==> src/rtl/desc_in_sequencer.sv <==
// desc_in_sequencer: walks the descriptor ROM and packetises its bytes into EP0
// control-IN data packets, with retransmit on missing ACK and ZLP termination.
module desc_in_sequencer #(
    parameter int unsigned MAX_PKT = 8,
    parameter int unsigned ADDR_W  = 10,
    parameter int unsigned LEN_W   = 16
) (
    input  logic              clk,
    input  logic              rst,
    input  logic              start,
    input  logic [ADDR_W-1:0] start_addr,
    input  logic [LEN_W-1:0]  desc_len,
    input  logic [LEN_W-1:0]  req_len,
    input  logic              abort,
    input  logic              in_token,
    input  logic              pkt_ack,
    output logic [ADDR_W-1:0] rom_addr,
    input  logic [7:0]        rom_data,
    output logic              tx_valid,
    input  logic              tx_ready,
    output logic [7:0]        tx_data,
    output logic              tx_last,
    output logic              tx_zlp,
    output logic              busy,
    output logic              done
);

    localparam logic [LEN_W-1:0] PKT_LEN  = LEN_W'(MAX_PKT);
    localparam logic [LEN_W-1:0] PKT_MASK = LEN_W'(MAX_PKT - 1);

    typedef enum logic [2:0] {
        S_IDLE,
        S_WAIT_TOKEN,
        S_ADDR,
        S_LATCH,
        S_SEND,
        S_SEND_ZLP,
        S_WAIT_ACK
    } state_t;

    state_t state, state_nxt;

    logic [ADDR_W-1:0] base_addr, base_addr_nxt;
    logic [LEN_W-1:0]  total, total_nxt;
    logic [LEN_W-1:0]  offset, offset_nxt;
    logic [LEN_W-1:0]  pkt_off, pkt_off_nxt;
    logic              zlp_need, zlp_need_nxt;

    logic [ADDR_W-1:0] rom_addr_nxt;
    logic [7:0]        tx_data_nxt;
    logic              tx_valid_nxt, tx_last_nxt, tx_zlp_nxt;
    logic              busy_nxt, done_nxt;

    logic [LEN_W-1:0]  remaining, pkt_len, ack_offset, start_total;
    logic              is_zlp_pkt, ack_zlp_need, xfer_end, start_zlp, pkt_begin;

    // Packet sizing and end-of-transfer decisions from the committed offset
    assign remaining    = total - offset;
    assign pkt_len      = (remaining > PKT_LEN) ? PKT_LEN : remaining;
    assign is_zlp_pkt   = (pkt_len == '0);
    assign ack_offset   = offset + pkt_len;
    assign ack_zlp_need = zlp_need & ~is_zlp_pkt;
    assign xfer_end     = (ack_offset == total) && !ack_zlp_need;

    assign start_total  = (desc_len < req_len) ? desc_len : req_len;
    assign start_zlp    = (start_total == '0) ||
                          (((start_total & PKT_MASK) == '0) && (start_total < req_len));

    // A token starts a packet in WAIT_TOKEN, or retransmits in WAIT_ACK unless ACK wins
    assign pkt_begin = in_token &&
                       ((state == S_WAIT_TOKEN) || ((state == S_WAIT_ACK) && !pkt_ack));

    always_ff @(posedge clk) begin
        if (rst) begin
            state <= S_IDLE;
        end else begin
            state <= state_nxt;
        end
    end

    always_comb begin
        state_nxt = state;
        if (abort) begin
            state_nxt = S_IDLE;
        end else begin
            case (state)
                S_IDLE:       if (start) state_nxt = S_WAIT_TOKEN;
                S_WAIT_TOKEN: if (in_token) state_nxt = is_zlp_pkt ? S_SEND_ZLP : S_ADDR;
                S_ADDR:       state_nxt = S_LATCH;
                S_LATCH:      state_nxt = S_SEND;
                S_SEND:       if (tx_ready) state_nxt = tx_last ? S_WAIT_ACK : S_ADDR;
                S_SEND_ZLP:   if (tx_ready) state_nxt = S_WAIT_ACK;
                S_WAIT_ACK: begin
                    if (pkt_ack) begin
                        state_nxt = xfer_end ? S_IDLE : S_WAIT_TOKEN;
                    end else if (in_token) begin
                        state_nxt = is_zlp_pkt ? S_SEND_ZLP : S_ADDR;
                    end
                end
                default:      state_nxt = S_IDLE;
            endcase
        end
    end

    always_comb begin
        base_addr_nxt = base_addr;
        total_nxt     = total;
        offset_nxt    = offset;
        pkt_off_nxt   = pkt_off;
        zlp_need_nxt  = zlp_need;
        rom_addr_nxt  = rom_addr;
        tx_data_nxt   = tx_data;
        tx_valid_nxt  = tx_valid;
        tx_last_nxt   = tx_last;
        tx_zlp_nxt    = tx_zlp;
        busy_nxt      = busy;
        done_nxt      = 1'b0;
        if (abort) begin
            rom_addr_nxt = '0;
            tx_data_nxt  = '0;
            tx_valid_nxt = 1'b0;
            tx_last_nxt  = 1'b0;
            tx_zlp_nxt   = 1'b0;
            busy_nxt     = 1'b0;
        end else begin
            case (state)
                S_IDLE: begin
                    if (start) begin
                        base_addr_nxt = start_addr;
                        total_nxt     = start_total;
                        offset_nxt    = '0;
                        pkt_off_nxt   = '0;
                        zlp_need_nxt  = start_zlp;
                        busy_nxt      = 1'b1;
                    end
                end
                S_LATCH: begin
                    tx_data_nxt  = rom_data;
                    tx_last_nxt  = (pkt_off == pkt_len - LEN_W'(1));
                    tx_zlp_nxt   = 1'b0;
                    tx_valid_nxt = 1'b1;
                end
                S_SEND: begin
                    if (tx_ready) begin
                        tx_valid_nxt = 1'b0;
                        tx_last_nxt  = 1'b0;
                        if (!tx_last) begin
                            pkt_off_nxt  = pkt_off + LEN_W'(1);
                            rom_addr_nxt = base_addr + ADDR_W'(offset) + ADDR_W'(pkt_off + LEN_W'(1));
                        end
                    end
                end
                S_SEND_ZLP: begin
                    if (tx_ready) begin
                        tx_valid_nxt = 1'b0;
                        tx_last_nxt  = 1'b0;
                        tx_zlp_nxt   = 1'b0;
                    end
                end
                S_WAIT_ACK: begin
                    if (pkt_ack) begin
                        offset_nxt   = ack_offset;
                        zlp_need_nxt = ack_zlp_need;
                        if (xfer_end) begin
                            busy_nxt = 1'b0;
                            done_nxt = 1'b1;
                        end
                    end
                end
                default: ;
            endcase
            if (pkt_begin) begin
                pkt_off_nxt = '0;
                if (is_zlp_pkt) begin
                    tx_valid_nxt = 1'b1;
                    tx_last_nxt  = 1'b1;
                    tx_zlp_nxt   = 1'b1;
                    tx_data_nxt  = '0;
                end else begin
                    rom_addr_nxt = base_addr + ADDR_W'(offset);
                end
            end
        end
    end

    always_ff @(posedge clk) begin
        if (rst) begin
            base_addr <= '0;
            total     <= '0;
            offset    <= '0;
            pkt_off   <= '0;
            zlp_need  <= 1'b0;
            rom_addr  <= '0;
            tx_data   <= '0;
            tx_valid  <= 1'b0;
            tx_last   <= 1'b0;
            tx_zlp    <= 1'b0;
            busy      <= 1'b0;
            done      <= 1'b0;
        end else begin
            base_addr <= base_addr_nxt;
            total     <= total_nxt;
            offset    <= offset_nxt;
            pkt_off   <= pkt_off_nxt;
            zlp_need  <= zlp_need_nxt;
            rom_addr  <= rom_addr_nxt;
            tx_data   <= tx_data_nxt;
            tx_valid  <= tx_valid_nxt;
            tx_last   <= tx_last_nxt;
            tx_zlp    <= tx_zlp_nxt;
            busy      <= busy_nxt;
            done      <= done_nxt;
        end
    end

endmodule

==> config.mk <==
export PLATFORM = asap7
export DESIGN_NAME = desc_in_sequencer
export DESIGN_NICKNAME = d
export VERILOG_FILES = /design/src/rtl/desc_in_sequencer.sv
export SDC_FILE = /design/constraint.sdc
export NUM_CORES = 1
export LEC_CHECK = 0
export BUFFER_PORTS_ARGS = -buffer_cell BUFx2_ASAP7_75t_R
export CAP_MARGIN = 5
export CORE_MARGIN = 1.2
export CORE_UTILIZATION = 65
export CORNER = WC
export CTS_CLUSTER_SIZE = 20
export DETAILED_ROUTE_END_ITERATION = 10
export GPL_TIMING_DRIVEN = 1
export PLACE_DENSITY = 0.94
export SLEW_MARGIN = 20
export SYNTH_ARGS = -nofsm -noshare
export SYNTH_HDL_FRONTEND = slang
export SYNTH_SLANG_ARGS = --single-unit
==> constraint.sdc <==
# times in ps, capacitances in fF
create_clock -name clk -period 1990 [get_ports clk]
set_clock_uncertainty 10 [all_clocks]
set_input_delay 199 -clock clk [delete_from_list [all_inputs] [get_ports clk]]
set_output_delay 199 -clock clk [all_outputs]
set_load 0.5 [all_outputs]
# ---- After elaboration in Yosys (flattened, before gate mapping)
# Cells that the tools add are included.
dict set report totals {
  reg_bits 85
  inputBits 57
  out_inout_bits 23
  word_cells 111
}
dict set report op_classes {
  addsub 6
  magnitude_cmp 3
  n_eq_ne 16
  n_mux 46
  bitwise_logic 5
  reduce_logical 22
}
# cell count
set ops {}
lappend ops {{16-bit two-way mux} 7}
lappend ops {{16-bit one-hot mux with 2 select lines} 2}
lappend ops {{10-bit two-way mux} 5}
lappend ops {{16-bit logical NOT} 3}
lappend ops {{16-bit == test} 2}
lappend ops {{16-bit < comparator} 2}
lappend ops {{8-bit two-way mux} 3}
lappend ops {{3-bit two-way mux} 7}
lappend ops {{3-bit one-hot mux with 7 select lines} 1}
lappend ops {{10-bit adder} 2}
lappend ops {{16-bit by 1-bit adder with 16-bit output (second input constant)} 1}
lappend ops {{16-bit adder} 1}
lappend ops {{16-bit by 4-bit > comparator with 1-bit output (second input constant)} 1}
lappend ops {{1-bit two-way mux} 16}
lappend ops {{16-bit by 1-bit subtractor with 16-bit output (second input constant)} 1}
lappend ops {{16-bit subtractor} 1}
lappend ops {{2-bit inequality test (second input constant)} 5}
lappend ops {{1-bit one-hot mux with 2 select lines} 5}
lappend ops {{3-bit == test (second input constant)} 3}
lappend ops {{3-bit inequality test (second input constant)} 3}
lappend ops {{4-bit AND reduction} 2}
lappend ops {{3-bit by 2-bit == test with 1-bit output (second input constant)} 2}
lappend ops {{3-bit AND reduction} 2}
lappend ops {{5-bit AND reduction} 1}
lappend ops {{other kinds (11)} 20}

# ---- Longest topological paths before layout
# Gate-level depths: netlist of the first run.
dict set report depth {
  depth_word 11
  depth_mapped 16
  depth_no_buf 16
}

# ---- Least setup slack after synthesis of the first run
# OpenSTA, ideal clock, no wires.
dict set report synth_timing {
  path_kind {register to register}
  from {register offset[0]}
  to {register rom_addr[8]}
  setup_time_ps 28.3
  arrival_time_ps 774.9
  t_required_ps 1951.7
  path_slack_ps 1176.8
  stages_incl_launch_ff 15
  path_buffers 0
  synth_period_minus_slack_ps 813.2
  cell_sequence {DFFHQNx1 -> NOR2x1 -> FAx1 -> FAx1 -> FAx1 -> INVx1 -> FAx1 -> MAJx2 -> FAx1 -> MAJx2 -> MAJx2 -> XNOR2x2 -> XNOR2x2 -> AO22x1 -> OA21x2}
}
dict set report synth_via {
  elab_chain_len 7
  word_cells_on_any_way 11
  cone_classes {add/sub: 3; order compare: 1; mux: 6; reduce/logical: 1}
}
# element line
set synth_rtl {}
lappend synth_rtl {{start: declaration} 45} ;# logic [LEN_W-1:0] offset, offset_nxt;
lappend synth_rtl {{start signal: assignment} 203} ;# offset <= offset_nxt;
lappend synth_rtl {{branches (longest 6 deep; another with 16-bit subtractor)} -}
lappend synth_rtl {{10-bit two-way mux (*)} 172} ;# if (pkt_begin) begin
lappend synth_rtl {{end signal: assignment} 206} ;# rom_addr <= rom_addr_nxt;
lappend synth_rtl {{end: declaration} 17} ;# output logic [ADDR_W-1:0] rom_addr,
# Mark *: on every way between the ends.
# A chain may end at the register's enable or synchronous reset.

# ---- Worst setup path in the final report of the first run
# Same ends and word-level chain as after synthesis.

==> metrics.json, run 1 <==
{
  "route": {
    "dr_total_vias": 7195,
    "post_drt_via_cell_ratio": 7.687,
    "drtAntennaViolNets": 0,
    "detailedRoute.firstIterationViolations": 158,
    "drc_violation_count_after_routing": 0,
    "m2_length_um": 724,
    "drt_wl_total_um": 1854,
    "post_drt_wl_per_cell_um": 1.981,
    "wl_m3_um": 869,
    "m4_wirelength_um": 233,
    "drt_pass1_iterations": 4
  },
  "sta": {
    "worst_slew_margin_rel": 0.2901,
    "timing.final.hold_violations": 0,
    "finalWorstSetupSlack_ps": 1127,
    "holdWs_ps": 100.0,
    "finalWorstPathRequiredPeriod_ps": 863.1,
    "final-max-slew-violation-count": 0,
    "timing.final.crit_share": 0.4337,
    "final_setup_violation_count": 0,
    "tns_ps": 0,
    "peak_freq_mhz": 1159,
    "grt_setup_unrepaired": "no",
    "worstMarginPinSlew_ps": 227.2
  },
  "worst_setup_path": {
    "setup.worst_path.end_class": "flip-flop",
    "path_common_cell": "FAx1_ASAP7_75t_R",
    "critPathTopFamily": "adder cells",
    "number_of_buffers_and_inverters_on_the_critical_path": 1,
    "crit_path_start_kind": "flip-flop",
    "worstSetupPathType": "flip-flop to flip-flop",
    "worst-path-max-fanout": 5,
    "cp_slowest_cell": "FAx1_ASAP7_75t_R",
    "critPathMaxStageDelay_ps": 127,
    "critical_path_cell_by_cell": "NOR2x1, FAx1, FAx1, FAx1, INVx1, FAx1, MAJx2, FAx1, MAJx2, MAJx2, XNOR2x2, XNOR2x2, AO22x1, OA21x2",
    "cp_data_required_time_ps": 2057,
    "worst_ep_arrival_time_ps": 930
  },
  "grt": {
    "grt_overflow_total": 0,
    "vias_in_the_first_global_route": 6328,
    "total_routing_resource_utilization_after_global_routing": 0.1047,
    "grt_start_max_net_pins": 39,
    "first_pass_grt_wire_length_um": 2982
  },
  "synth": {
    "synth_adder_area_share": 0.04607,
    "synth_comb_area_leader": "compound AO/OA/AOI/OAI gates",
    "ys_top_cells_by_area": "DFFHQNx1_ASAP7_75t_R, XNOR2x2_ASAP7_75t_R, OA211x2_ASAP7_75t_R",
    "netlist.area_leader.share": 0.2486,
    "postSynthCellCount": 826,
    "ys.warnings.count": 1,
    "synth_sequential_area_ratio": 0.2486,
    "synth_flop_cell": "DFFHQNx1_ASAP7_75t_R",
    "synth_area_um2": 99.70,
    "synth_nets": 892,
    "synth_largest_area_cell": "DFFHQNx1_ASAP7_75t_R",
    "synth_xor_xnor_area_share": 0.1104,
    "synth.ff_latch_count": 85,
    "async_flop_share": 0,
    "synth_compound_area_frac": 0.2710,
    "avgSynthCellArea_um2": 0.1207,
    "library_cells_used_by_synthesis": 45,
    "simple_gate_portion_of_the_synthesized_area": 0.2159
  },
  "finish": {
    "multiInputGateArea_um2": 64.14,
    "filler_cell_count": 729,
    "layout_common_cells": "INVx1_ASAP7_75t_R, DFFHQNx1_ASAP7_75t_R, BUFx2_ASAP7_75t_R",
    "finish.net_count": 907,
    "ff_latch_area_um2": 24.79,
    "antenna-diode-count": 0,
    "synthToLayoutAreaGrowth_pct": 4.636,
    "fraction_of_final_layout_cells_sized_beyond_drive_strength_1": 0.4385,
    "layout.cells.most_common": "INVx1_ASAP7_75t_R"
  },
  "placement": {
    "post-dp-hpwl_um": 1450,
    "place.port_buffers": 79,
    "pre_cts_slack_ps": 1134,
    "finalWeightedCongestion": 0.5683
  },
  "cts": {
    "post-cts-setup-buffers": 0,
    "htree_levels": 3,
    "clkSinkCount": 85,
    "cts_inserted_buffers": 9,
    "cts.root.buffer_cell": "BUFx4_ASAP7_75t_R",
    "ctsLongestPathBuffers": 2,
    "post_cts.resized_instances": 0,
    "worst_skew_pair.late_latency_ps": 99,
    "cts_hold_repair.buffers": 0,
    "cts.reportedPaths.clkPinSlew_ps": 41,
    "cts_tree": "done"
  },
  "hold_path": {
    "min_path_type": "flip-flop to flip-flop"
  },
  "flow_run": {
    "maxCapViolations": 0
  },
  "power_and_ir_drop": {
    "vdd_drop_max_mv": 0.4399,
    "power.density_nw_per_um2": 950.6,
    "p_leak_nw": 1366
  },
  "floorplanning": {
    "io_pins": 80,
    "die_w_um": 14.78,
    "std_cell_rows": 45,
    "die_area_um2": 218.6,
    "die_h_um": 14.78,
    "floorplan.initialDensity": 0.6665,
    "core_area_um2": 149.6
  },
  "status": {
    "run_status": "finished clean"
  }
}
==> stage by stage <==
stage / util / cells / total power (W) / cell area [µm²]
after floorplan: - / 826 / 0.00007030 / 99.70
after global placement: 0.6789 / 914 / 0.00007306 / 101.6
after detailed placement: 0.6789 / 914 / 0.00007348 / 101.6
after CTS: 0.6931 / 930 / 0.00009882 / 103.7
after global routing: 0.6974 / 936 / 0.0001018 / 104.3
final: 0.6974 / 936 / 0.00009917 / 104.3
==> final timing paths <==
path                               start                     end  slack (ps)  cells after the start
setup / recovery  offset[0]$_SDFFE_PP0P_  rom_addr[8]$_SDFF_PP0_        1127                     14
hold / removal     zlp_need$_SDFFE_PP0P_   zlp_need$_SDFFE_PP0P_         100                      2
setup reg to reg  offset[0]$_SDFFE_PP0P_  rom_addr[8]$_SDFF_PP0_        1127                     14
hold reg to reg    zlp_need$_SDFFE_PP0P_   zlp_need$_SDFFE_PP0P_         100                      2
==> state kept, by name (all words and copies together) (netlist names) <==
signal,flops
rom_addr,10
base_addr,10
pkt_off,16
total,16
tx_last,1
tx_data,8
tx_valid,1
tx_zlp,1
zlp_need,1
done,1
offset,16
busy,1
state,3
==> layout make-up <==
type	count	area share
Inverter	92	0.03871
Sequential cell	85	0.2376
Clock buffer	13	0.01551
Multi-Input combinational cell	565	0.6148
Clock inverter	3	0.004752
Timing Repair Buffer	88	0.06345
Tap cell	90	0.02516
==> cells by family (layout without fill, tap and decap cells) <==
family / after synthesis / after routing
AOI/OAI and AO/OA: 235 / 235
xor gates and xnor gates: 68 / 68
adders and majority gates: 30 / 30
buffers and inverters: 176 / 196
DFF: 85 / 85
and+or+nand+nor: 232 / 232
==> worst register-to-register path, delay by kind of cell (launching register included) <==
family	cells	stage delay, ps
xor gates and xnor gates	2	95
DFF	1	115
buffers and inverters	1	34
adders and majority gates	8	489
AOI/OAI and AO/OA	2	63
and+or+nand+nor	1	38
==> per-layer routing <==
| metal | track usage | vias to the layer above | part of all wire |
|---|---|---|---|
| M5 | 0.02091 | 0 | 0.014 |
| M1 | - | 2818 | - |
| M3 | 0.2017 | 489 | 0.47 |
| M6 | 0 | 0 | 0 |
| M4 | 0.02811 | 31 | 0.13 |
| M7 | 0 | - | 0 |
| M2 | 0.2572 | 3857 | 0.39 |
==> Yosys cell counts, types with 3 or more instances <==
master	n
NAND2x1_ASAP7_75t_R	37
OA31x2_ASAP7_75t_R	3
OA211x2_ASAP7_75t_R	55
OR4x1_ASAP7_75t_R	12
AND3x1_ASAP7_75t_R	25
AOI221x1_ASAP7_75t_R	4
FAx1_ASAP7_75t_R	9
OR5x1_ASAP7_75t_R	6
NOR2x1_ASAP7_75t_R	23
BUFx6f_ASAP7_75t_R	5
AOI21x1_ASAP7_75t_R	11
AOI22x1_ASAP7_75t_R	3
OR3x1_ASAP7_75t_R	30
AND2x2_ASAP7_75t_R	58
MAJx2_ASAP7_75t_R	21
NAND3x1_ASAP7_75t_R	4
OR2x2_ASAP7_75t_R	20
AO32x1_ASAP7_75t_R	9
DFFHQNx1_ASAP7_75t_R	85
INVx1_ASAP7_75t_R	91
XOR2x2_ASAP7_75t_R	20
BUFx3_ASAP7_75t_R	11
AO22x1_ASAP7_75t_R	14
OAI21x1_ASAP7_75t_R	20
XNOR2x2_ASAP7_75t_R	41
OA21x2_ASAP7_75t_R	37
OAI22x1_ASAP7_75t_R	7
AOI211x1_ASAP7_75t_R	4
BUFx2_ASAP7_75t_R	66
AND4x1_ASAP7_75t_R	9
AO221x1_ASAP7_75t_R	4
XNOR2x1_ASAP7_75t_R	7
AO21x1_ASAP7_75t_R	59
==> power breakdown <==
group | internal (W) | switching, W
Combinational | 0.0000149 | 0.0000136
Clock | 0.0000125 | 0.0000143
Sequential | 0.0000412 | 0.00000131
Total | 0.0000686 | 0.0000292
No activity file was read; power rests on OpenSTA's default activity.
==> run 2, diff against run 1 <==
- ABC_AREA: not set -> 1
- CORE_UTILIZATION: 65 -> 55
- PLACE_DENSITY: 0.94 -> 0.85
- clock period: 1990 -> 782 ps (I/O delays scaled with it)
==> metrics.json, run 2 <==
{
  "worst_setup_path": {
    "path_common_cell": {"value": "FAx1_ASAP7_75t_R", "change": "unchanged"},
    "worst-path-max-fanout": {"value": 4, "change": "was 5"},
    "critical_path.reg2reg.endpoint": {"value": "rom_addr[9]$_SDFF_PP0_", "change": "was rom_addr[8]$_SDFF_PP0_"},
    "worstSetupPathType": {"value": "flip-flop to flip-flop", "change": "unchanged"},
    "crit_path_start_kind": {"value": "flip-flop", "change": "unchanged"},
    "number_of_buffers_and_inverters_on_the_critical_path": {"value": 3, "change": "was 1"},
    "worst_ep_arrival_time": {"value": 845, "unit": "ps", "change": "was 930 ps"},
    "cp_slowest_cell": {"value": "DFFHQNx1_ASAP7_75t_R", "change": "was FAx1_ASAP7_75t_R"},
    "crit-reg2reg-launch": {"value": "offset[0]$_SDFFE_PP0P_", "change": "unchanged"},
    "setup.worst_path.end_class": {"value": "flip-flop", "change": "unchanged"},
    "ff2ff_setup_slack": {"value": 3, "unit": "ps", "change": "was 1127 ps"},
    "cp_data_required_time": {"value": 849, "unit": "ps", "change": "was 2057 ps"},
    "critical_path_cell_by_cell": {"value": "BUFx3, NOR2x2, FAx1, FAx1, FAx1, INVx1, BUFx3, OA21x2, AO21x1, XOR2x2, NAND2x1, AND3x1, NOR2x1, AND2x4, OA21x2, XOR2x2, NAND2x1, AOI21x1", "change": "was NOR2x1, FAx1, FAx1, FAx1, INVx1, FAx1, MAJx2, FAx1, MAJx2, MAJx2, XNOR2x2, XNOR2x2, AO22x1, OA21x2"},
    "critPathTopFamily": {"value": "simple AND/OR/NAND/NOR gates", "change": "was adder cells"},
    "critPathMaxStageDelay": {"value": 88, "unit": "ps", "change": "was 127 ps"},
    "worst-path-stages": {"value": 18, "change": "was 14"},
    "rr_worst_depth": {"value": 18, "change": "was 14"}
  },
  "hold_path": {
    "min_path_type": {"value": "input pin to flip-flop", "change": "was flip-flop to flip-flop"},
    "hold_depth": {"value": 3, "change": "was 2"},
    "hold-path-endpoint": {"value": "total[6]$_SDFFE_PP0P_", "change": "was zlp_need$_SDFFE_PP0P_"},
    "hp-start": {"value": "desc_len[6]", "change": "was zlp_need$_SDFFE_PP0P_"}
  },
  "power_and_ir_drop": {
    "p_sw_frac": {"value": 0.3718, "change": "was 0.2940"},
    "power.density": {"value": 2321, "unit": "nW/µm²", "change": "was 950.6 nW/µm²"},
    "combPwrFrac": {"value": 0.386, "change": "was 0.299"},
    "switching_power": {"value": 0.0001086, "unit": "W", "change": "was 0.00002915 W"},
    "vdd_drop_max": {"value": 0.9251, "unit": "mV", "change": "was 0.4399 mV"},
    "power.internal": {"value": 0.0001819, "unit": "W", "change": "was 0.00006865 W"},
    "p_leak": {"value": 1565, "unit": "nW", "change": "was 1366 nW"},
    "power.clock.fraction": {"value": 0.249, "change": "was 0.270"},
    "finalPower": {"value": 0.0002920, "unit": "W", "change": "was 0.00009917 W"},
    "share_seq_of_total_power": {"value": 0.366, "change": "was 0.431"}
  },
  "sta": {
    "timing.final.crit_share": {"value": 0.9960, "change": "was 0.4337"},
    "worst_slew_margin_rel": {"value": 0.4011, "change": "was 0.2901"},
    "final-max-slew-violation-count": {"value": 0, "change": "unchanged"},
    "finalWorstSetupSlack": {"value": 3.140, "unit": "ps", "change": "was 1127 ps"},
    "grt_setup_unrepaired": {"value": "yes", "change": "was no"},
    "tns": {"value": 0, "unit": "ps", "change": "unchanged"},
    "final_setup_violation_count": {"value": 0, "change": "unchanged"},
    "worstMarginPinSlew": {"value": 191.6, "unit": "ps", "change": "was 227.2 ps"},
    "peak_freq": {"value": 1284, "unit": "MHz", "change": "was 1159 MHz"},
    "finalWorstPathRequiredPeriod": {"value": 778.9, "unit": "ps", "change": "was 863.1 ps"},
    "timing.final.hold_violations": {"value": 0, "change": "unchanged"}
  },
  "status": {
    "run_status": {"value": "finished clean", "change": "unchanged"}
  },
  "finish": {
    "finish.net_count": {"value": 1187, "change": "was 907"},
    "multiInputGateArea": {"value": 77.19, "unit": "µm²", "change": "was 64.14 µm²"},
    "non_filler_instance_count_after_layout": {"value": 1230, "change": "was 936"},
    "fraction_of_final_layout_cells_sized_beyond_drive_strength_1": {"value": 0.3135, "change": "was 0.4385"},
    "layout.cells.most_common": {"value": "INVx1_ASAP7_75t_R", "change": "unchanged"},
    "layout_common_cells": {"value": "INVx1_ASAP7_75t_R, BUFx2_ASAP7_75t_R, NAND2x1_ASAP7_75t_R", "change": "was INVx1_ASAP7_75t_R, DFFHQNx1_ASAP7_75t_R, BUFx2_ASAP7_75t_R"},
    "synthToLayoutAreaGrowth": {"value": 11.87, "unit": "%", "change": "was 4.636%"},
    "filler_cell_count": {"value": 979, "change": "was 729"},
    "ff_latch_area": {"value": 24.79, "unit": "µm²", "change": "unchanged"},
    "final_util": {"value": 0.6286, "change": "was 0.6974"},
    "biggest_regs": {"value": "offset (16), pkt_off (16), total (16)", "change": "unchanged"},
    "antenna-diode-count": {"value": 0, "change": "unchanged"}
  },
  "synth": {
    "synth_area": {"value": 112.5, "unit": "µm²", "change": "was 99.70 µm²"},
    "synth_nets": {"value": 1074, "change": "was 892"},
    "yosysMostFrequentCell": {"value": "INVx1_ASAP7_75t_R", "change": "unchanged"},
    "library_cells_used_by_synthesis": {"value": 40, "change": "was 45"},
    "ys_top_cells_by_area": {"value": "DFFHQNx1_ASAP7_75t_R, NAND2x1_ASAP7_75t_R, NOR2x1_ASAP7_75t_R", "change": "was DFFHQNx1_ASAP7_75t_R, XNOR2x2_ASAP7_75t_R, OA211x2_ASAP7_75t_R"},
    "async_flop_share": {"value": 0, "change": "unchanged"},
    "avgSynthCellArea": {"value": 0.1116, "unit": "µm²", "change": "was 0.1207 µm²"},
    "netlist.area_leader.share": {"value": 0.2204, "change": "was 0.2486"},
    "synth_top_cells_by_count": {"value": "INVx1_ASAP7_75t_R, NAND2x1_ASAP7_75t_R, NOR2x1_ASAP7_75t_R, DFFHQNx1_ASAP7_75t_R, AOI21x1_ASAP7_75t_R", "change": "was INVx1_ASAP7_75t_R, DFFHQNx1_ASAP7_75t_R, BUFx2_ASAP7_75t_R, AO21x1_ASAP7_75t_R, AND2x2_ASAP7_75t_R"},
    "synth_flop_cell": {"value": "DFFHQNx1_ASAP7_75t_R", "change": "unchanged"},
    "ys.warnings.count": {"value": 1, "change": "unchanged"},
    "synth_largest_area_cell": {"value": "DFFHQNx1_ASAP7_75t_R", "change": "unchanged"},
    "postSynthCellCount": {"value": 1008, "change": "was 826"},
    "synth.ff_latch_count": {"value": 85, "change": "unchanged"},
    "synth_sequential_area_ratio": {"value": 0.2204, "change": "was 0.2486"}
  },
  "floorplanning": {
    "core_area": {"value": 200.2, "unit": "µm²", "change": "was 149.6 µm²"},
    "die_area": {"value": 278.9, "unit": "µm²", "change": "was 218.6 µm²"},
    "std_cell_rows": {"value": 52, "change": "was 45"},
    "die_w": {"value": 16.70, "unit": "µm", "change": "was 14.78 µm"},
    "die_h": {"value": 16.70, "unit": "µm", "change": "was 14.78 µm"},
    "floorplan.initialDensity": {"value": 0.5619, "change": "was 0.6665"},
    "io_pins": {"value": 80, "change": "unchanged"}
  },
  "route": {
    "dr_total_vias": {"value": 8323, "change": "was 7,195"},
    "post_drt_wl_per_cell": {"value": 1.732, "unit": "µm", "change": "was 1.981 µm"},
    "drtAntennaViolNets": {"value": 0, "change": "unchanged"},
    "drt_pass1_iterations": {"value": 3, "change": "was 4"},
    "drc_violation_count_after_routing": {"value": 0, "change": "unchanged"},
    "post_drt_via_cell_ratio": {"value": 6.767, "change": "was 7.687"},
    "detailedRoute.firstIterationViolations": {"value": 116, "change": "was 158"},
    "drt_wl_total": {"value": 2130, "unit": "µm", "change": "was 1854 µm"}
  },
  "placement": {
    "place.port_buffers": {"value": 79, "change": "unchanged"},
    "finalWeightedCongestion": {"value": 0.5773, "change": "was 0.5683"},
    "post-dp-hpwl": {"value": 1791, "unit": "µm", "change": "was 1450 µm"},
    "pre_cts_slack": {"value": -3.293, "unit": "ps", "change": "was 1134 ps"},
    "dp_cells": {"value": 1191, "change": "was 914"}
  },
  "cts": {
    "ctsLongestPathBuffers": {"value": 2, "change": "unchanged"},
    "cts.reportedPaths.clkPinSlew": {"value": 43, "unit": "ps", "change": "was 41 ps"},
    "cts_inserted_buffers": {"value": 9, "change": "unchanged"},
    "cts_tree": {"value": "done", "change": "unchanged"},
    "cts.root.buffer_cell": {"value": "BUFx4_ASAP7_75t_R", "change": "unchanged"},
    "worst_skew_pair.late_latency": {"value": 99, "unit": "ps", "change": "about the same"},
    "htree_levels": {"value": 3, "change": "unchanged"},
    "clkSinkCount": {"value": 85, "change": "unchanged"}
  },
  "grt": {
    "grt_start_max_net_pins": {"value": 34, "change": "was 39"},
    "grt_overflow_total": {"value": 0, "change": "unchanged"},
    "vias_in_the_first_global_route": {"value": 7725, "change": "was 6,328"},
    "first_pass_grt_wire_length": {"value": 3471, "unit": "µm", "change": "was 2982 µm"},
    "total_routing_resource_utilization_after_global_routing": {"value": 0.09240, "change": "was 0.1047"}
  },
  "flow_run": {
    "maxCapViolations": {"value": 0, "change": "unchanged"}
  }
}
[run 2: cell types whose count changed after synthesis, sizes merged, moves of 19 or more]
cell   change
INV       +92
NOR2      +92
NAND2     +79
AOI21     +54
BUF       -51
OA211     -49
OAI21     +36
XNOR2     -36
XOR2      +28
OA21      +22
AND2      -21
OR3       -19
[run 2: how the worst max path moves through the flow]
stage / startpoint / to / slack, ps
CTS: offset[0]$_SDFFE_PP0P_ / offset[6]$_SDFFE_PP0P_ / 0.9
detailed placement: offset[0]$_SDFFE_PP0P_ / rom_addr[6]$_SDFF_PP0_ / -3
floorplan: offset[0]$_SDFFE_PP0P_ / offset[6]$_SDFFE_PP0P_ / -48
global placement: offset[0]$_SDFFE_PP0P_ / rom_addr[6]$_SDFF_PP0_ / 12
finish: offset[0]$_SDFFE_PP0P_ / rom_addr[9]$_SDFF_PP0_ / 3
global route: offset[0]$_SDFFE_PP0P_ / rom_addr[3]$_SDFF_PP0_ / -31
[run 2: power groups by stage]
stage / Sequential (W) / Clock [W] / Combinational (W)
detailed placement: 0.000111 / 0 / 0.000111
global placement: 0.000111 / 0 / 0.000110
finish: 0.000107 / 0.0000726 / 0.000113
floorplan: 0.000111 / 0 / 0.0000973
global route: 0.000107 / 0.0000761 / 0.000119
CTS: 0.000107 / 0.0000731 / 0.000112
[run 2: cell families (layout without fill, tap and decap cells)]
kind of cell / after synthesis / after routing / synth area share
and+or+nand+nor: 368 / 368 / 0.3158
AOI/OAI and AO/OA: 264 / 264 / 0.2591
buffers and inverters: 217 / 335 / 0.09697
DFF: 85 / 85 / 0.2204
xor gates and xnor gates: 60 / 60 / 0.08556
adders and majority gates: 14 / 14 / 0.02217
[run 2: routing by layer]
layer  track usage  vias up  wire length, µm
M4         0.02226       57              223
M3          0.1856      437             1051
M2          0.2201     4397              805
M6               0        0                0
M1               -     3432                -
M7               0        -                0
M5         0.01948        0               49
[run 2: final cells by class]
cell class,count,share of cell area
multi-input cells,706,0.6134
flip-flops and latches,85,0.1970
repair buffers,135,0.08019
inverters,184,0.06570
well taps,104,0.02410
clock buffers,11,0.01170
clock inverters,5,0.007880
[run 2: what timing repair did]
action	4_1_cts	5_1_grt
pin swaps	5	20
setup buffers	3	15
hold endpoints to repair	4	1
hold buffers	4	1
gates resized for setup	1	13
endpoints found under the setup margin	2	27
[run 2: worst reg2reg max path, delay by kind of cell (launching register included)]
family / cells / stage delay (ps)
flops: 1 / 88
buf+inv: 3 / 116
compound gates: 4 / 126
xor+xnor: 2 / 100
fa+ha+maj: 3 / 152
simple gates: 6 / 166
[run 2: through the flow]
step	hold slack, ps	area [µm²]
6_report	11.15	125.8
5_1_grt	4.747	125.8
4_1_cts	0.7665	124.1
3_5_place_dp	77.01	121.1
3_3_place_gp	75.95	121.1
2_1_floorplan	68.75	112.6
==> run 3, diff against run 2 <==
- CORE_UTILIZATION: 55 -> 40
- MAX_ROUTING_LAYER: not set -> M5
- PLACE_DENSITY: 0.85 -> 0.68
==> metrics.json, run 3 (synthesis gave the netlist of run 2 again) <==
{
  "power_and_ir_drop": {
    "power.density": {"value": 2275, "unit": "nW/µm²", "change": "was 2321 nW/µm²"},
    "switching_power": {"value": 0.0001035, "unit": "W", "change": "was 0.0001086 W"},
    "share_seq_of_total_power": {"value": 0.372, "change": "was 0.366"},
    "vdd_drop_max": {"value": 1.136, "unit": "mV", "change": "was 0.9251 mV"},
    "p_leak": {"value": 1582, "unit": "nW", "change": "was 1565 nW"},
    "combPwrFrac": {"value": 0.392, "change": "was 0.386"},
    "power.internal": {"value": 0.0001825, "unit": "W", "change": "was 0.0001819 W"},
    "p_sw_frac": {"value": 0.3599, "change": "was 0.3718"},
    "finalPower": {"value": 0.0002876, "unit": "W", "change": "was 0.0002920 W"},
    "power.clock.fraction": {"value": 0.236, "change": "was 0.249"}
  },
  "worst_setup_path": {
    "worst_ep_arrival_time": {"value": 838, "unit": "ps", "change": "was 845 ps"},
    "worstSetupPathType": {"value": "flip-flop to flip-flop", "change": "unchanged"},
    "critical_path_cell_by_cell": {"value": "BUFx3, NOR2x2, FAx1, FAx1, FAx1, INVx1, FAx1, INVx1, AO221x1, OA21x2, XNOR2x2, AND2x4, NOR2x2, AND2x2, OA21x2, XOR2x2, NAND2x1, AOI21x1", "change": "was BUFx3, NOR2x2, FAx1, FAx1, FAx1, INVx1, BUFx3, OA21x2, AO21x1, XOR2x2, NAND2x1, AND3x1, NOR2x1, AND2x4, OA21x2, XOR2x2, NAND2x1, AOI21x1"},
    "worst-path-max-fanout": {"value": 4, "change": "unchanged"},
    "setup.worst_path.end_class": {"value": "flip-flop", "change": "unchanged"},
    "cp_slowest_cell": {"value": "DFFHQNx1_ASAP7_75t_R", "change": "unchanged"},
    "cp_data_required_time": {"value": 848, "unit": "ps", "change": "was 849 ps"},
    "critPathMaxStageDelay": {"value": 88, "unit": "ps", "change": "about the same"},
    "crit_path_start_kind": {"value": "flip-flop", "change": "unchanged"},
    "path_common_cell": {"value": "FAx1_ASAP7_75t_R", "change": "unchanged"}
  },
  "cts": {
    "htree_levels": {"value": 3, "change": "unchanged"},
    "cts_inserted_buffers": {"value": 9, "change": "unchanged"},
    "ctsLongestPathBuffers": {"value": 2, "change": "unchanged"},
    "worst_skew_pair.late_latency": {"value": 97, "unit": "ps", "change": "was 99 ps"},
    "cts_tree": {"value": "done", "change": "unchanged"},
    "clkSinkCount": {"value": 85, "change": "unchanged"},
    "cts.root.buffer_cell": {"value": "BUFx4_ASAP7_75t_R", "change": "unchanged"},
    "cts.reportedPaths.clkPinSlew": {"value": 40, "unit": "ps", "change": "was 43 ps"}
  },
  "finish": {
    "layout_common_cells": {"value": "INVx1_ASAP7_75t_R, BUFx2_ASAP7_75t_R, NAND2x1_ASAP7_75t_R", "change": "unchanged"},
    "non_filler_instance_count_after_layout": {"value": 1256, "change": "was 1,230"},
    "finish.net_count": {"value": 1197, "change": "was 1,187"},
    "fraction_of_final_layout_cells_sized_beyond_drive_strength_1": {"value": 0.3192, "change": "was 0.3135"},
    "filler_cell_count": {"value": 1409, "change": "was 979"},
    "layout.cells.most_common": {"value": "INVx1_ASAP7_75t_R", "change": "unchanged"},
    "biggest_regs": {"value": "offset (16), pkt_off (16), total (16)", "change": "unchanged"},
    "synthToLayoutAreaGrowth": {"value": 12.41, "unit": "%", "change": "was 11.87%"},
    "multiInputGateArea": {"value": 77.13, "unit": "µm²", "change": "was 77.19 µm²"},
    "ff_latch_area": {"value": 24.80, "unit": "µm²", "change": "was 24.79 µm²"},
    "antenna-diode-count": {"value": 0, "change": "unchanged"}
  },
  "route": {
    "drtAntennaViolNets": {"value": 0, "change": "unchanged"},
    "detailedRoute.firstIterationViolations": {"value": 113, "change": "was 116"},
    "drc_violation_count_after_routing": {"value": 0, "change": "unchanged"},
    "post_drt_via_cell_ratio": {"value": 6.511, "change": "was 6.767"},
    "dr_total_vias": {"value": 8178, "change": "was 8,323"},
    "drt_pass1_iterations": {"value": 4, "change": "was 3"},
    "post_drt_wl_per_cell": {"value": 1.745, "unit": "µm", "change": "was 1.732 µm"},
    "drt_wl_total": {"value": 2192, "unit": "µm", "change": "was 2130 µm"}
  },
  "placement": {
    "post-dp-hpwl": {"value": 1869, "unit": "µm", "change": "was 1791 µm"},
    "finalWeightedCongestion": {"value": 0.6265, "change": "was 0.5773"},
    "dp_cells": {"value": 1213, "change": "was 1,191"},
    "place.port_buffers": {"value": 79, "change": "unchanged"}
  },
  "sta": {
    "worstMarginPinSlew": {"value": 206.3, "unit": "ps", "change": "was 191.6 ps"},
    "holdWs": {"value": 6.341, "unit": "ps", "change": "was 11.15 ps"},
    "peak_freq": {"value": 1295, "unit": "MHz", "change": "was 1284 MHz"},
    "timing.final.crit_share": {"value": 0.9875, "change": "was 0.9960"},
    "final-max-slew-violation-count": {"value": 0, "change": "unchanged"},
    "final_setup_violation_count": {"value": 0, "change": "unchanged"},
    "tns": {"value": 0, "unit": "ps", "change": "unchanged"},
    "timing.final.hold_violations": {"value": 0, "change": "unchanged"},
    "grt_setup_unrepaired": {"value": "yes", "change": "unchanged"},
    "finalWorstPathRequiredPeriod": {"value": 772.3, "unit": "ps", "change": "was 778.9 ps"},
    "worst_slew_margin_rel": {"value": 0.3554, "change": "was 0.4011"}
  },
  "hold_path": {
    "min_path_type": {"value": "input pin to flip-flop", "change": "unchanged"}
  },
  "grt": {
    "vias_in_the_first_global_route": {"value": 7577, "change": "was 7,725"},
    "total_routing_resource_utilization_after_global_routing": {"value": 0.09572, "change": "was 0.09240"},
    "grt_start_max_net_pins": {"value": 34, "change": "unchanged"},
    "grt_overflow_total": {"value": 0, "change": "unchanged"},
    "first_pass_grt_wire_length": {"value": 3561, "unit": "µm", "change": "was 3471 µm"}
  },
  "floorplanning": {
    "die_area": {"value": 367.4, "unit": "µm²", "change": "was 278.9 µm²"},
    "std_cell_rows": {"value": 61, "change": "was 52"},
    "floorplan.initialDensity": {"value": 0.4093, "change": "was 0.5619"},
    "core_area": {"value": 274.8, "unit": "µm²", "change": "was 200.2 µm²"},
    "io_pins": {"value": 80, "change": "unchanged"},
    "die_w": {"value": 19.17, "unit": "µm", "change": "was 16.70 µm"},
    "die_h": {"value": 19.17, "unit": "µm", "change": "was 16.70 µm"}
  },
  "status": {
    "run_status": {"value": "finished clean", "change": "unchanged"}
  },
  "flow_run": {
    "maxCapViolations": {"value": 0, "change": "unchanged"}
  }
}
## run 3: final cells by class
type	instances	share of cell area
inverter	184	0.06528
timing repair buffer	145	0.08603
clock inverter	2	0.001384
clock buffer	12	0.01292
multi-input combinational	706	0.6101
sequential	85	0.1962
tap	122	0.02814
## run 3: worst paths after layout
path                                                  end  cells after the start  slack [ps]                   start
worst max-delay path               rom_addr[9]$_SDFF_PP0_                     18          10  offset[0]$_SDFFE_PP0P_
worst min-delay path            base_addr[3]$_SDFFE_PP0P_                      2           6           start_addr[3]
worst max register to register     rom_addr[9]$_SDFF_PP0_                     18          10  offset[0]$_SDFFE_PP0P_
worst min register to register     total[15]$_SDFFE_PP0P_                      1          82  total[15]$_SDFFE_PP0P_
## run 3: power groups by stage
stage	clock (W)	sequential, W	combinational (W)
floorplan	0	0.000111	0.0000973
global placement	0	0.000111	0.000111
CTS	0.0000688	0.000107	0.000112
detailed placement	0	0.000111	0.000112
finish	0.0000678	0.000107	0.000113
global route	0.0000717	0.000107	0.000119
## run 3: per-layer routing
| layer | vias to the layer above | wire [µm] | GRT usage |
|---|---|---|---|
| M3 | 328 | 1079 | 0.1504 |
| M5 | 0 | 51 | 0.01351 |
| M4 | 59 | 151 | 0.01596 |
| M1 | 3449 | - | - |
| M7 | - | 0 | - |
| M2 | 4342 | 910 | 0.1758 |
| M6 | 0 | 0 | - |
## run 3: timing repair
action / in CTS / in global routing
setup buffers: 1 / 24
hold endpoints to repair: 3 / 1
endpoints found under the setup margin: 1 / 30
hold buffers: 3 / 1
gates resized for setup: 0 / 14
pin swaps: 0 / 23
## run 3: critical path, delay by kind of cell (launching register included)
family,cells,cell delay (ps)
DFF,1,88
buffers and inverters,3,105
xor gates and xnor gates,2,104
and+or+nand+nor,5,116
AOI/OAI and AO/OA,4,132
adders and majority gates,4,195
## run 3: through the flow
step | setup slack (ps) | util | area (µm²)
4_1_cts | 0.9251 | 0.4514 | 124.1
2_1_floorplan | -48.05 | - | 112.6
6_report | 9.738 | 0.4600 | 126.4
5_1_grt | -23.54 | 0.4600 | 126.4
3_3_place_gp | 7.008 | 0.4438 | 122.0
3_5_place_dp | 1.875 | 0.4438 | 122.0
